## config.mk

```make
export PLATFORM = asap7
export DESIGN_NAME = control_sequencer
export DESIGN_NICKNAME = d
export VERILOG_FILES = /design/src/rtl/cpu_ctrl_pkg.sv /design/src/rtl/control_sequencer_chk.sv /design/src/rtl/microcode_rom.sv /design/src/rtl/control_sequencer.sv
export SDC_FILE = /design/constraint.sdc
export NUM_CORES = 1
export LEC_CHECK = 0
export BUFFER_PORTS_ARGS = -buffer_cell BUFx2_ASAP7_75t_R
export CORE_MARGIN = 1
export CORE_UTILIZATION = 35
export CORNER = TC
export DETAILED_ROUTE_END_ITERATION = 6
export GPL_TIMING_DRIVEN = 1
export HOLD_SLACK_MARGIN = 8.0
export REMOVE_ABC_BUFFERS = 1
export SKIP_CTS_REPAIR_TIMING = 1
export SYNTH_ARGS = -nofsm -noshare
export SYNTH_HDL_FRONTEND = slang
export SYNTH_SLANG_ARGS = --single-unit
```

## constraint.sdc

```tcl
# times in ps, capacitances in fF
create_clock -name clk -period 340 [get_ports clk]
set_input_delay 102 -clock clk [delete_from_list [all_inputs] [get_ports clk]]
set_output_delay 102 -clock clk [all_outputs]
set_load 2 [all_outputs]
```

## src/rtl/cpu_ctrl_pkg.sv

```systemverilog
// cpu_ctrl_pkg
//   Shared definitions for the 8-bit CPU control path: opcode encoding,
//   control-word bit positions and masks, the opcode-independent fetch words
//   and the sequencer run/halt state.
package cpu_ctrl_pkg;

   typedef logic [15:0] ctrl_word_t;

   typedef enum logic [3:0] {
      OP_NOP = 4'h0,
      OP_LDA = 4'h1,
      OP_ADD = 4'h2,
      OP_SUB = 4'h3,
      OP_STA = 4'h4,
      OP_LDI = 4'h5,
      OP_JMP = 4'h6,
      OP_JC  = 4'h7,
      OP_JZ  = 4'h8,
      OP_OUT = 4'hE,
      OP_HLT = 4'hF
   } opcode_e;

   typedef enum logic {
      ST_RUN  = 1'b0,
      ST_HALT = 1'b1
   } seq_state_e;

   // Control-word bit positions.
   localparam int CTRL_HLT = 15;
   localparam int CTRL_MI  = 14;
   localparam int CTRL_RI  = 13;
   localparam int CTRL_RO  = 12;
   localparam int CTRL_IO  = 11;
   localparam int CTRL_II  = 10;
   localparam int CTRL_AI  = 9;
   localparam int CTRL_AO  = 8;
   localparam int CTRL_EO  = 7;
   localparam int CTRL_SU  = 6;
   localparam int CTRL_BI  = 5;
   localparam int CTRL_OI  = 4;
   localparam int CTRL_CE  = 3;
   localparam int CTRL_CO  = 2;
   localparam int CTRL_J   = 1;
   localparam int CTRL_FI  = 0;

   // Single-bit masks built from the indices above.
   localparam ctrl_word_t C_HLT = ctrl_word_t'(16'h0001) << CTRL_HLT;
   localparam ctrl_word_t C_MI  = ctrl_word_t'(16'h0001) << CTRL_MI;
   localparam ctrl_word_t C_RI  = ctrl_word_t'(16'h0001) << CTRL_RI;
   localparam ctrl_word_t C_RO  = ctrl_word_t'(16'h0001) << CTRL_RO;
   localparam ctrl_word_t C_IO  = ctrl_word_t'(16'h0001) << CTRL_IO;
   localparam ctrl_word_t C_II  = ctrl_word_t'(16'h0001) << CTRL_II;
   localparam ctrl_word_t C_AI  = ctrl_word_t'(16'h0001) << CTRL_AI;
   localparam ctrl_word_t C_AO  = ctrl_word_t'(16'h0001) << CTRL_AO;
   localparam ctrl_word_t C_EO  = ctrl_word_t'(16'h0001) << CTRL_EO;
   localparam ctrl_word_t C_SU  = ctrl_word_t'(16'h0001) << CTRL_SU;
   localparam ctrl_word_t C_BI  = ctrl_word_t'(16'h0001) << CTRL_BI;
   localparam ctrl_word_t C_OI  = ctrl_word_t'(16'h0001) << CTRL_OI;
   localparam ctrl_word_t C_CE  = ctrl_word_t'(16'h0001) << CTRL_CE;
   localparam ctrl_word_t C_CO  = ctrl_word_t'(16'h0001) << CTRL_CO;
   localparam ctrl_word_t C_J   = ctrl_word_t'(16'h0001) << CTRL_J;
   localparam ctrl_word_t C_FI  = ctrl_word_t'(16'h0001) << CTRL_FI;

   // Strobes that drive the shared bus; at most one may be active per word.
   localparam ctrl_word_t BUS_DRIVERS = C_CO | C_RO | C_IO | C_AO | C_EO;

   // Opcode-independent fetch words.
   localparam ctrl_word_t FETCH_T0 = C_CO | C_MI;
   localparam ctrl_word_t FETCH_T1 = C_RO | C_II | C_CE;

endpackage

```

## src/rtl/control_sequencer_chk.sv

```systemverilog
// control_sequencer_chk
//   Simulation-only checker: no control word may enable more than one bus driver.
//   Ports:
//     clk, rst     sampling clock and asynchronous active-high reset
//     ctrl_i [15:0] control word under observation
module control_sequencer_chk
   import cpu_ctrl_pkg::*;
(
   input  logic        clk,
   input  logic        rst,
   input  ctrl_word_t  ctrl_i
);

   a_one_bus_driver: assert property (@(posedge clk) disable iff (rst)
                                      $onehot0(ctrl_i & BUS_DRIVERS));

endmodule

```

## src/rtl/microcode_rom.sv

```systemverilog
// microcode_rom
//   Purely combinational microcode table.
//   Ports:
//     opcode_i   [3:0] instruction register upper nibble
//     step_i     [2:0] current T-state
//     flag_c_i         carry flag (only consulted by JC at T2)
//     flag_z_i         zero flag  (only consulted by JZ at T2)
//     word_o     [15:0] control word for (opcode, step, flags)
//     is_last_o        every word after step_i up to NUM_STEPS-1 is zero
module microcode_rom
   import cpu_ctrl_pkg::*;
#(
   parameter int NUM_STEPS = 5
) (
   input  logic [3:0]  opcode_i,
   input  logic [2:0]  step_i,
   input  logic        flag_c_i,
   input  logic        flag_z_i,
   output ctrl_word_t  word_o,
   output logic        is_last_o
);

   // Microcode lookup; T-states at or beyond NUM_STEPS never emit strobes.
   function automatic ctrl_word_t ucode(input logic [3:0] op, input logic [2:0] t,
                                        input logic fc, input logic fz);
      ctrl_word_t w;
      w = 16'h0000;
      case (t)
         3'd0: w = FETCH_T0;
         3'd1: w = FETCH_T1;
         3'd2: begin
            case (opcode_e'(op))
               OP_LDA, OP_ADD, OP_SUB, OP_STA: w = C_IO | C_MI;
               OP_LDI: w = C_IO | C_AI;
               OP_JMP: w = C_IO | C_J;
               OP_JC:  w = fc ? (C_IO | C_J) : 16'h0000;
               OP_JZ:  w = fz ? (C_IO | C_J) : 16'h0000;
               OP_OUT: w = C_AO | C_OI;
               OP_HLT: w = C_HLT;
               default: w = 16'h0000;
            endcase
         end
         3'd3: begin
            case (opcode_e'(op))
               OP_LDA: w = C_RO | C_AI;
               OP_ADD, OP_SUB: w = C_RO | C_BI;
               OP_STA: w = C_AO | C_RI;
               default: w = 16'h0000;
            endcase
         end
         3'd4: begin
            case (opcode_e'(op))
               OP_ADD: w = C_EO | C_AI | C_FI;
               OP_SUB: w = C_EO | C_AI | C_SU | C_FI;
               default: w = 16'h0000;
            endcase
         end
         default: w = 16'h0000;
      endcase
      if (int'(t) >= NUM_STEPS) begin
         w = 16'h0000;
      end
      return w;
   endfunction

   ctrl_word_t tail_s;

   // Current word plus OR of all later words, which decides early termination.
   always_comb begin
      word_o = ucode(opcode_i, step_i, flag_c_i, flag_z_i);
      tail_s = 16'h0000;
      for (int s = 1; s < 8; s++) begin
         tail_s = tail_s | ((s > int'(step_i)) ?
                            ucode(opcode_i, 3'(s), flag_c_i, flag_z_i) : 16'h0000);
      end
      is_last_o = (tail_s == 16'h0000);
   end

endmodule

```

## src/rtl/control_sequencer.sv

```systemverilog
// control_sequencer
//   Microcode sequencer for the 8-bit CPU: steps the T-state counter through
//   fetch and execute, decodes the control word and owns the halt state.
//   Ports:
//     clk          system clock
//     rst          asynchronous active-high reset
//     opcode_i [3:0] instruction register upper nibble
//     flag_c_i     registered carry flag
//     flag_z_i     registered zero flag
//     ctrl_o  [15:0] control word (combinational from step/halt/opcode/flags)
//     step_o  [2:0]  current T-state
//     halted_o     CPU stopped
module control_sequencer
   import cpu_ctrl_pkg::*;
#(
   parameter int NUM_STEPS = 5,
   parameter bit EARLY_END = 1'b1
) (
   input  logic        clk,
   input  logic        rst,
   input  logic [3:0]  opcode_i,
   input  logic        flag_c_i,
   input  logic        flag_z_i,
   output ctrl_word_t  ctrl_o,
   output logic [2:0]  step_o,
   output logic        halted_o
);

   localparam logic [2:0] LAST_STEP = 3'(NUM_STEPS - 1);

   seq_state_e  state_q, state_d;
   logic [2:0]  step_q, step_d;
   ctrl_word_t  rom_word_s;
   logic        is_last_s;
   logic        end_now_s;

   microcode_rom #(.NUM_STEPS(NUM_STEPS)) u_rom (
      .opcode_i  (opcode_i),
      .step_i    (step_q),
      .flag_c_i  (flag_c_i),
      .flag_z_i  (flag_z_i),
      .word_o    (rom_word_s),
      .is_last_o (is_last_s)
   );

   // State and T-state registers; reset lands directly on the T0 fetch word.
   always_ff @(posedge clk or posedge rst) begin
      if (rst) begin
         state_q <= ST_RUN;
         step_q  <= 3'd0;
      end else begin
         state_q <= state_d;
         step_q  <= step_d;
      end
   end

   // Next-state: halt freezes the step; otherwise wrap at the last step or
   // as soon as the rest of the execute phase would be idle.
   always_comb begin
      state_d   = state_q;
      step_d    = step_q;
      end_now_s = 1'b0;
      case (state_q)
         ST_RUN: begin
            end_now_s = EARLY_END && (step_q >= 3'd2) && is_last_s;
            if (rom_word_s[CTRL_HLT]) begin
               state_d = ST_HALT;
               step_d  = step_q;
            end else if ((step_q == LAST_STEP) || end_now_s) begin
               state_d = ST_RUN;
               step_d  = 3'd0;
            end else begin
               state_d = ST_RUN;
               step_d  = step_q + 3'd1;
            end
         end
         ST_HALT: begin
            state_d = ST_HALT;
            step_d  = step_q;
         end
         default: begin
            state_d = ST_RUN;
            step_d  = 3'd0;
         end
      endcase
   end

   // While halted every strobe is suppressed.
   assign ctrl_o   = (state_q == ST_RUN) ? rom_word_s : 16'h0000;
   assign step_o   = step_q;
   assign halted_o = (state_q == ST_HALT);

   control_sequencer_chk u_chk (
      .clk    (clk),
      .rst    (rst),
      .ctrl_i (ctrl_o)
   );

endmodule

```

; ---- After elaboration in Yosys (flattened, before gate mapping)
; Index checks and enable logic that the tools add are counted.
[totals]
in_bits = 8
wordCells = 52
output_inout_bits = 20
regBits = 4
[op_classes]
bitwise = 4
muxes = 17
reduce_logical = 7
order_cmp = 6
add_sub_neg = 1
n_eq_ne = 15
[ops]
columns = cell, count
row1 = 16-bit case mux with 7 select lines, 1
row2 = 16-bit case mux with 5 select lines, 1
row3 = 16-bit two-way mux, 3
row4 = 16-bit OR, 3
row5 = 14-bit case mux with 3 select lines, 1
row6 = 12-bit two-way mux, 2
row7 = 10-bit case mux with 2 select lines, 1
row8 = 4-bit by 3-bit == test with 1-bit output (second input constant), 4
row9 = 16-bit zero test, 1
row10 = 14-bit two-way mux, 1
row11 = 13-bit two-way mux, 1
row12 = 4-bit == test (second input constant), 3
row13 = 10-bit two-way mux, 1
row14 = 3-bit two-way mux, 3
row15 = 4-bit by 2-bit == test with 1-bit output (second input constant), 2
row16 = 3-bit by 2-bit == test with 1-bit output (second input constant), 2
row17 = 2-bit by 3-bit greater-than comparator with 1-bit output (first input constant), 2
row18 = 4-bit by 1-bit == test with 1-bit output (second input constant), 1
row19 = 4-bit OR reduction, 1
row20 = 3-bit by 1-bit adder with 3-bit output (second input constant), 1
row21 = 3-bit by 1-bit == test with 1-bit output (second input constant), 1
row22 = 3-bit == test (second input constant), 1
row23 = 3-bit by 2-bit >= comparator with 1-bit output (second input constant), 1
row24 = 3-bit >= comparator (second input constant), 1
row25 = 11 further kinds, 11

; ---- Logic depth before layout (Yosys ltp)
; Gate-level depths: netlist of the first run.
[logic_depth]
word_depth = 13
ltp_mapped = 5
mapped_depth_nobuf = 4

; ---- By module
; Synthesis of the first run repeated with hierarchy kept, for this count alone.
[hier_totals]
cells_unflattened = 104
area_unflattened_um2 = 11.022
[modules_own_cells]
columns = module, n_inst, cells_each, area_per_inst_um2, seq_area_each_um2
row1 = microcode_rom, 1, 57, 5.730, 0.000
row2 = control_sequencer, 1, 47, 5.293, 1.516

; ---- Least setup slack after synthesis of the first run
; Ideal clock, no wire load.
[synth_timing]
path_type = input to output
from = in opcode_i[2]
to = out ctrl_o[6]
required_time_ps = 238.0
n_path_buf = 0
cell_stages = 4
setup_slack_ps = 20.1
t_arrival_ps = 217.9
cell_sequence = NOR2x1 > AND3x1 > AND4x2 > AND2x2
[synth_via]
elab_chain_cells = 6
elab_cells_between_ends = 16
classes_between = 10 x eq/ne / 5 x mux / 1 x reduce/logical
[synth_rtl]
columns = element, line_no
row1 = "start, declared", control_sequencer.sv:21  ; input logic [3:0] opcode_i,
row2 = "4-bit by 1-bit == test with 1-bit output, or another cell as far along", microcode_rom.sv:32  ; case (opcode_e'(op))
row3 = 4-bit OR reduction, microcode_rom.sv:32
row4 = 16-bit case mux with 7 select lines, microcode_rom.sv:32
row5 = 16-bit case mux with 5 select lines (*), microcode_rom.sv:28  ; case (t)
row6 = 16-bit two-way mux (*), microcode_rom.sv:60  ; if (int'(t) >= NUM_STEPS) begin
row7 = 16-bit two-way mux (*), control_sequencer.sv:89  ; assign ctrl_o = (state_q == ST_RUN) ? rom_word_s : 16'h0000;
row8 = "end, declared", control_sequencer.sv:24  ; output ctrl_word_t ctrl_o,
; Every way passes the cells marked *; elsewhere a longest branch is shown, timed or not.

; ---- Final worst setup path of the first run
[layout_timing]
from = in opcode_i[2]
to = out ctrl_o[14]
[layout_via]
elab_chain_cells = 6
elab_cells_between_ends = 15
classes_between = 10 x eq/ne / 4 x mux / 1 x reduce/logical
[layout_rtl]
columns = element, line_no
row1 = "4-bit by 1-bit == test with 1-bit output, or another cell as far along", microcode_rom.sv:32
row2 = 4-bit OR reduction, microcode_rom.sv:32
row3 = 16-bit case mux with 7 select lines (*), microcode_rom.sv:32
row4 = 16-bit case mux with 5 select lines (*), microcode_rom.sv:28
row5 = 16-bit two-way mux (*), microcode_rom.sv:60
row6 = 16-bit two-way mux (*), control_sequencer.sv:89
; Marks and branches as above.

==> impl_metrics.yaml, run 1 <==
place:
  numPortBuffers: 27
  gp_congestion: 0.489
  dp_hpwl_um: 154
  place_ws_ps: -23.4
  place_area_um2: 10.8
sta:
  rsz0062_at_grt: "true"
  max_freq_ghz: 2.90
  finalMaxSlewViolations: 0
  fin_ws_ps: -5.40
  relSlewSlack_pct: 86.0
  timing.hold.ws_ps: 71.1
  worst_pin_slew_ps: 44.7
  fin_crit_sh_pct: 102
  finalCriticalPeriod_ps: 345
  final.setup_skew_ps: 2.05
  hold_viol_final: 0
  fin_setup_tns_ps: -11.6
  setup_viol_count_final: 4
global_routing:
  grt_max_degree: 10
  gr-total-overflow: 0
  grt_usage_pct: 5.80
  first_global_vias: 724
  grt_pass1_wl_um: 311
die:
  initial_utilization_pct: 36.6
  die_y_um: 6.47
  die_w_um: 6.47
  die_area_um2: 41.9
  rows: 16
  fp.coreArea_um2: 19.1
  pin_count: 28
finish:
  n_fill_cell: 113
  drive_above_1_share_pct: 68.2
  syn_to_final_growth_pct: 84.0
  postLayoutCellArea_um2: 12.9
  diodes: 0
  nets: 120
logic_synthesis:
  ys_seq_area_share_pct: 21.7
  syn-mean-instance-area_um2: 0.119
  yosysUniqueCellTypes: 26
  synth.largest_area_cell: "DFFASRHQNx1"
  synth_area_leaders: "DFFASRHQNx1 22%, AND4x1 10%, AO21x1 7.5%"
  synthFlopType: "DFFASRHQNx1"
  yosysWarnings: 1
  ys_ff_latch: 4
  synth_top_area_share_pct: 21.7
  netlist_top_cells_count: "7 x AND4x1, 7 x INVx1, 6 x AO21x1"
  syn_inst: 59
  netlist_area_um2: 7.00
  async_flop_share_pct: 100
detailed_routing:
  drtAntennaViolNets: 0
  first_iter_violations: 33
  num_vias: 794
  wl_um: 197
  vias_per_cell: 5.59
  dr.pass1.iters: 4
  wire_per_inst_um: 1.39
  route.detailed.drc: 0
cts:
  h-tree-depth: 1
  path_clk_slew_ps: 11
  clock_latency_ps: 35
  cts_root_buf: "BUFx2"
  cts.sinks: 4
  cts-buffers-inserted: 3
  cts_tree: "built"
  clk_path_buf_depth: 2
worst_setup_path:
  cp-end-kind: "primary output"
  rr_startpoint: "step_o[1]"
  crit_type: "input port to primary output"
  critPathRequiredTime_ps: 238
  rr_worst_depth: 5
  r2r-end: "step_o[1]"
  r2r_setup_slack_ps: 126
  worst_ep_arrival_time_ps: 243
  worstSetupStartpointType: "input port"
  cp_max_fo: 4
power_and_ir_drop:
  power_density_mw_per_mm2: 13000
  ir_worst_vdd_mv: 6.22
  power.leakage_nw: 13.0
job:
  drv_cap: 0
status:
  outcome: "complete, but fails checks"
  failed_checks: "negative setup slack"
hold_path:
  hp-class: "input port to asynchronous set/reset pin"
[power by group]
group	total, mW	switching [mW]	internal [mW]
Combinational	0.128	0.0572	0.0704
Sequential	0.0254	0.00420	0.0211
Clock	0.0149	0.00599	0.00888
Total	0.168	0.0674	0.100
[cell usage in the layout (no fill, tap or decap), drive strengths merged]
master,netlist,final
AO221,1,1
OA21,2,2
OR2,1,1
OA211,1,1
INV,9,9
BUF,4,52
DFFASRHQN,4,4
AND4,10,10
AND5,1,1
AND2,5,5
NOR2,2,2
TIEHI,1,4
AND3,4,4
AO32,1,1
OR3,1,1
AO22,1,1
XNOR2,2,2
AO21,7,7
NOR3,1,1
NAND2,1,1
[registers in the layout, summed over array words and instances (netlist names)]
register	flops
halted_o	1
step_o	3
[critical path: stages]
cell	delay, ps
BUFx12f	13
BUFx6f	16
XNOR2x2	33
AO32x1	37
AND2x2	24
BUFx6f	17
[cell families after synthesis]
kind of cell | after synthesis | share of synthesized area [%]
AO/OA/AOI/OAI | 13 | 19.4
XOR/XNOR | 2 | 4.58
buffers and inverters | 13 | 12.5
flip-flops | 4 | 21.7
other | 1 | 0.625
AND/OR/NAND/NOR | 26 | 41.3
[area by class of cell]
| type | count | area [µm²] | share of cell area [%] |
|---|---|---|---|
| multi-input cells | 41 | 4.69 | 36.5 |
| tie cells | 4 | 0.175 | 1.36 |
| inverters | 9 | 0.525 | 4.08 |
| clock buffers | 3 | 0.219 | 1.70 |
| flip-flops and latches | 4 | 1.52 | 11.8 |
| well taps | 32 | 0.933 | 7.25 |
| repair buffers | 49 | 4.81 | 37.4 |
[routing by layer]
| metal | global-route usage [%] | wire (µm) | part of all wire [%] | vias up |
|---|---|---|---|---|
| M1 | - | - | - | 309 |
| M2 | 11.4 | 65 | 33 | 417 |
| M3 | 10.8 | 97 | 49 | 52 |
| M4 | 4.00 | 23 | 12 | 16 |
| M5 | 2.56 | 10 | 5.1 | 0 |
| M6 | 0 | 0 | 0 | 0 |
| M7 | 0 | 0 | 0 | - |
[metrics by stage]
stage / std cells / utilization [%] / power (mW)
after global placement: 129 / 56.3 / 0.126
after CTS: 132 / 57.5 / 0.141
after floorplan: 58 / - / 0.0885
after detailed placement: 129 / 56.3 / 0.126
after global routing: 142 / 67.3 / 0.174
final: 142 / 67.3 / 0.168
[worst max-delay path by stage]
stage / from / end / cells after the start
2_1_floorplan: opcode_i[2] / ctrl_o[6] / 4
3_3_place_gp: opcode_i[2] / ctrl_o[6] / 6
3_5_place_dp: opcode_i[2] / ctrl_o[6] / 6
4_1_cts: step_o[0] / ctrl_o[8] / 5
5_1_grt: step_o[1] / ctrl_o[8] / 5
6_report: opcode_i[2] / ctrl_o[14] / 6
No activity file was read; power rests on OpenSTA's default activity.
==> inputs of run 2 (changes only) <==
- CORE_AREA: not set -> 1 1 5.1 5.3
- CORE_MARGIN: 1 -> not set
- CORE_UTILIZATION: 35 -> not set
- DIE_AREA: not set -> 0 0 6.1 6.3
- PLACE_DENSITY: not set -> 0.75
==> run 2 against run 1 <==
The flow still finishes with violations (negative setup slack). Sequential power rose by 8%. Total power is 0.99% higher. Die area is 8.2% lower. Cell area grew 1.6%. Critical endpoint unchanged.
==> impl_metrics.yaml, run 2 (synthesized netlist as in run 1, its figures left out) <==
status:
  outcome: "complete, but fails checks"
  failed_checks: "negative setup slack"
finish:
  syn_to_final_growth_pct: 86.9
  largest_reg_flops: 3
  fin_util_pct: 79.7
  layout_common_cells: "25 x BUFx3, 19 x BUFx2, 11 x BUFx6f, 7 x AND4x1, 6 x AO21x1"
  layout_commonest_cell: "BUFx3"
  n_fill_cell: 87
  drive_above_1_share_pct: 69.3
  fin_cells: 144
  diodes: 0
  seqCellArea_um2: 1.52
  nets: 124
  multiInputGateArea_um2: 4.68
sta:
  fin_setup_tns_ps: -17.9
  rsz0062_at_grt: "true"
  relSlewSlack_pct: 80.5
  fin_crit_sh_pct: 102
  finalCriticalPeriod_ps: 346
  fin_ws_ps: -6.29
  max_freq_ghz: 2.89
  finalMaxSlewViolations: 0
  hold_viol_final: 0
  worst_pin_slew_ps: 62.3
  setup_viol_count_final: 4
  final.setup_skew_ps: 1.89
detailed_routing:
  vias_per_cell: 5.51
  wl_um: 225
  dr.pass1.iters: 3
  first_iter_violations: 16
  wire_per_inst_um: 1.56
  route.detailed.drc: 0
  num_vias: 793
  drtAntennaViolNets: 0
worst_setup_path:
  worst_ep_arrival_time_ps: 244
  path_buf_inv: 3
  cp-end-kind: "primary output"
  critPathTopFamily: "simple AND/OR/NAND/NOR gates"
  rr_startpoint: "step_o[1]"
  worstSetupStartpoint: "step_o[1]"
  r2r_setup_slack_ps: 118
  crit_type: "flop to primary output"
  rr_worst_depth: 5
  critPathRequiredTime_ps: 238
  critPathCapture: "ctrl_o[14]"
  worst_path_max_delay_cell: "DFFASRHQNx1"
  cp_num_cells: 6
  worstSetupStartpointType: "flop"
  path_cells: "INVx2, BUFx3, AND5x2, NOR3x1, AND2x2, BUFx6f"
  slowest_delay_ps: 63
  cp_max_fo: 5
  r2r-end: "step_o[1]"
power_and_ir_drop:
  power.leakage_nw: 13.5
  power_switching_mw: 0.0689
  swShare_pct: 40.6
  power_density_mw_per_mm2: 13000
  finalPower_mw: 0.170
  clkPwrFrac_pct: 8.5
  seqPwrFrac_pct: 16.2
  comb_power_share_pct: 75.3
  p_int_mw: 0.101
  ir_worst_vdd_mv: 4.73
die:
  initial_utilization_pct: 42.7
  die_w_um: 6.10
  die_area_um2: 38.4
  rows: 15
  fp.coreArea_um2: 16.4
  pin_count: 28
  die_y_um: 6.30
job:
  drv_cap: 0
cts:
  cts_root_buf: "BUFx2"
  clock_latency_ps: 35
  cts.sinks: 4
  cts-buffers-inserted: 3
  clk_path_buf_depth: 2
  h-tree-depth: 1
  path_clk_slew_ps: 11
  cts_tree: "built"
hold_path:
  hp-class: "input port to asynchronous set/reset pin"
global_routing:
  first_global_vias: 683
  grt_pass1_wl_um: 289
  grt_usage_pct: 6.10
  grt_max_degree: 10
  gr-total-overflow: 0
place:
  dp_hpwl_um: 152
  placed_cells: 129
  gp_congestion: 0.525
  numPortBuffers: 27
[run 2: power groups by stage]
| stage | logic (mW) | registers [mW] | clock network [mW] |
|---|---|---|---|
| finish | 0.128 | 0.0274 | 0.0145 |
| global route | 0.132 | 0.0276 | 0.0152 |
| CTS | 0.0956 | 0.0282 | 0.0145 |
| global placement | 0.0948 | 0.0284 | 0 |
| detailed placement | 0.0953 | 0.0284 | 0 |
| floorplan | 0.0544 | 0.0340 | 0 |
[run 2: worst min-delay path by stage]
stage	start	end	slack, ps	cells after the start
global placement	step_o[1]	step_o[1]	92	2
finish	rst	step_o[1]	70	2
global route	rst	step_o[1]	72	2
detailed placement	step_o[1]	step_o[1]	93	2
CTS	rst	step_o[0]	71	2
floorplan	rst	halted_o	89	1
[run 2: metal layers]
| layer | vias up | GRT usage, % | wire length (µm) |
|---|---|---|---|
| M5 | 0 | 4.24 | 9 |
| M2 | 400 | 11.1 | 67 |
| M1 | 317 | - | - |
| M7 | - | 0 | 0 |
| M4 | 16 | 3.44 | 26 |
| M6 | 0 | 0 | 0 |
| M3 | 60 | 11.4 | 121 |
[run 2: worst register-to-register path, delay by kind of cell (launching register included)]
kind | cells | stage delay [ps]
compound gates | 2 | 56
buf+inv | 2 | 43
flops | 1 | 63
simple gates | 1 | 44
[run 2: metrics by stage]
step | hold slack (ps) | setup slack (ps) | instance area (µm²)
6_report | 70.5 | -6.29 | 13.1
5_1_grt | 71.6 | -11.9 | 13.1
3_5_place_dp | 93.2 | -20.9 | 10.9
2_1_floorplan | 89.5 | 14.3 | 6.77
4_1_cts | 71.0 | -21.5 | 11.1
3_3_place_gp | 92.3 | -17.6 | 10.9
[run 2: area by class of cell]
| cell class | count | share of cell area (%) |
|---|---|---|
| flip-flops and latches | 4 | 11.6 |
| multi-input cells | 41 | 35.8 |
| repair buffers | 53 | 38.8 |
| tie cells | 4 | 1.34 |
| clock buffers | 3 | 1.67 |
| well taps | 30 | 6.69 |
| inverters | 9 | 4.12 |
==> inputs of run 3 (changes only) <==
- PLACE_DENSITY: 0.75 -> 0.77
==> run 3 against run 2 <==
The flow still finishes with violations (negative setup slack). Clock power is essentially flat. Cell count fell by 6.3%. Cell area is 6.2% lower. Global-route usage down 0.12 points. Count of clock-buffer cells in the layout did not move. Routed wire length down 12%. Combinational power down 14%.
==> impl_metrics.yaml, run 3 (synthesized netlist as in run 1, its figures left out) <==
status:
  outcome: "complete, but fails checks"
  failed_checks: "negative setup slack"
worst_setup_path:
  critPathRequiredTime_ps: 238
  cp-end-kind: "primary output"
  cp_max_fo: 5
  worst_ep_arrival_time_ps: 248
  worstSetupStartpointType: "flop"
  crit_type: "flop to primary output"
sta:
  rsz0062_at_grt: "true"
  timing.hold.ws_ps: 72.5
  relSlewSlack_pct: 78.3
  fin_crit_sh_pct: 103
  fin_ws_ps: -9.58
  final.setup_skew_ps: 1.61
  max_freq_ghz: 2.86
  fin_setup_tns_ps: -21.3
  worst_pin_slew_ps: 69.6
  finalMaxSlewViolations: 0
  finalCriticalPeriod_ps: 350
  hold_viol_final: 0
  setup_viol_count_final: 3
cts:
  cts-buffers-inserted: 3
  clock_latency_ps: 34
  clk_path_buf_depth: 2
  path_clk_slew_ps: 10
  cts_tree: "built"
  cts.sinks: 4
  h-tree-depth: 1
  cts_root_buf: "BUFx2"
detailed_routing:
  route.detailed.drc: 0
  wire_per_inst_um: 1.47
  num_vias: 779
  vias_per_cell: 5.77
  drtAntennaViolNets: 0
  first_iter_violations: 5
  wl_um: 199
  dr.pass1.iters: 2
power_and_ir_drop:
  p_int_mw: 0.0888
  power_switching_mw: 0.0633
  comb_power_share_pct: 72.1
  power.leakage_nw: 11.9
  swShare_pct: 41.6
  power_density_mw_per_mm2: 12400
  clkPwrFrac_pct: 9.4
  ir_worst_vdd_mv: 4.39
  seqPwrFrac_pct: 18.5
global_routing:
  grt_pass1_wl_um: 290
  gr-total-overflow: 0
  first_global_vias: 704
  grt_usage_pct: 5.99
  grt_max_degree: 10
die:
  rows: 15
  fp.coreArea_um2: 16.4
  die_y_um: 6.30
  die_w_um: 6.10
  die_area_um2: 38.4
  initial_utilization_pct: 42.7
  pin_count: 28
finish:
  n_fill_cell: 85
  drive_above_1_share_pct: 64.8
  syn_to_final_growth_pct: 75.2
  fin_cells: 135
  largest_reg_flops: 3
  diodes: 0
  layout_commonest_cell: "BUFx2"
  layout_common_cells: "23 x BUFx2, 13 x BUFx3, 9 x BUFx6f, 7 x INVx1, 7 x AND4x1"
  nets: 115
place:
  gp_congestion: 0.503
  numPortBuffers: 27
  placed_cells: 128
  dp_hpwl_um: 154
hold_path:
  hp-class: "input port to asynchronous set/reset pin"
job:
  drv_cap: 0
-- run 3: cell count changes in the layout (fill, tap and decap cells not counted), sizes merged --
cell / before / now
BUF: 56 / 47
-- run 3: power by group through the flow --
stage	Clock (mW)	Combinational (mW)	Sequential [mW]
global placement	0	0.0912	0.0324
CTS	0.0144	0.0920	0.0323
floorplan	0	0.0544	0.0340
global route	0.0153	0.114	0.0288
detailed placement	0	0.0917	0.0326
finish	0.0143	0.110	0.0282
-- run 3: critical path, stage by stage (launching register included) --
cell,delay (ps)
DFFASRHQNx1,58
BUFx6f,26
INVx8,9
AND4x1,39
AND4x2,40
OR2x6,23
BUFx6f,15
-- run 3: layout make-up --
type | instances | area (µm²) | area share [%]
multi-input cells | 41 | 4.68 | 38.2
repair buffers | 44 | 4.29 | 35.0
flip-flops and latches | 4 | 1.52 | 12.4
well taps | 30 | 0.875 | 7.13
inverters | 9 | 0.510 | 4.16
clock buffers | 3 | 0.219 | 1.78
tie cells | 4 | 0.175 | 1.43
-- run 3: per-layer routing --
layer	vias to the layer above	part of all wire [%]	wire length (µm)	global-route usage [%]
M6	0	0	0	0
M3	66	47	94	10.7
M7	-	0	0	0
M1	299	-	-	-
M5	0	6.5	13	3.92
M4	19	15	30	2.87
M2	395	30	60	12.1
-- run 3: through the flow --
step | instance area (µm²) | setup WS (ps) | util [%] | power (mW)
finish | 12.3 | -9.58 | 74.8 | 0.152
global placement | 10.8 | -20.0 | 65.9 | 0.124
global route | 12.3 | -14.4 | 74.8 | 0.158
detailed placement | 10.8 | -23.2 | 65.9 | 0.124
floorplan | 6.77 | 14.3 | - | 0.0885
CTS | 11.0 | -30.0 | 67.2 | 0.139
-- run 3: path summary, 6_finish.rpt --
path / startpoint / endpoint / slack, ps / cells past startpoint
setup / recovery: step_o[0] / ctrl_o[8] / -10 / 6
hold / removal: rst / step_o[1] / 73 / 2
setup reg to reg: step_o[2] / step_o[1] / 131 / 3
hold reg to reg: step_o[0] / step_o[0] / 92 / 3
max in group asynchronous: rst / halted_o / 255 / 2
min in group clk: step_o[0] / step_o[0] / 92 / 3
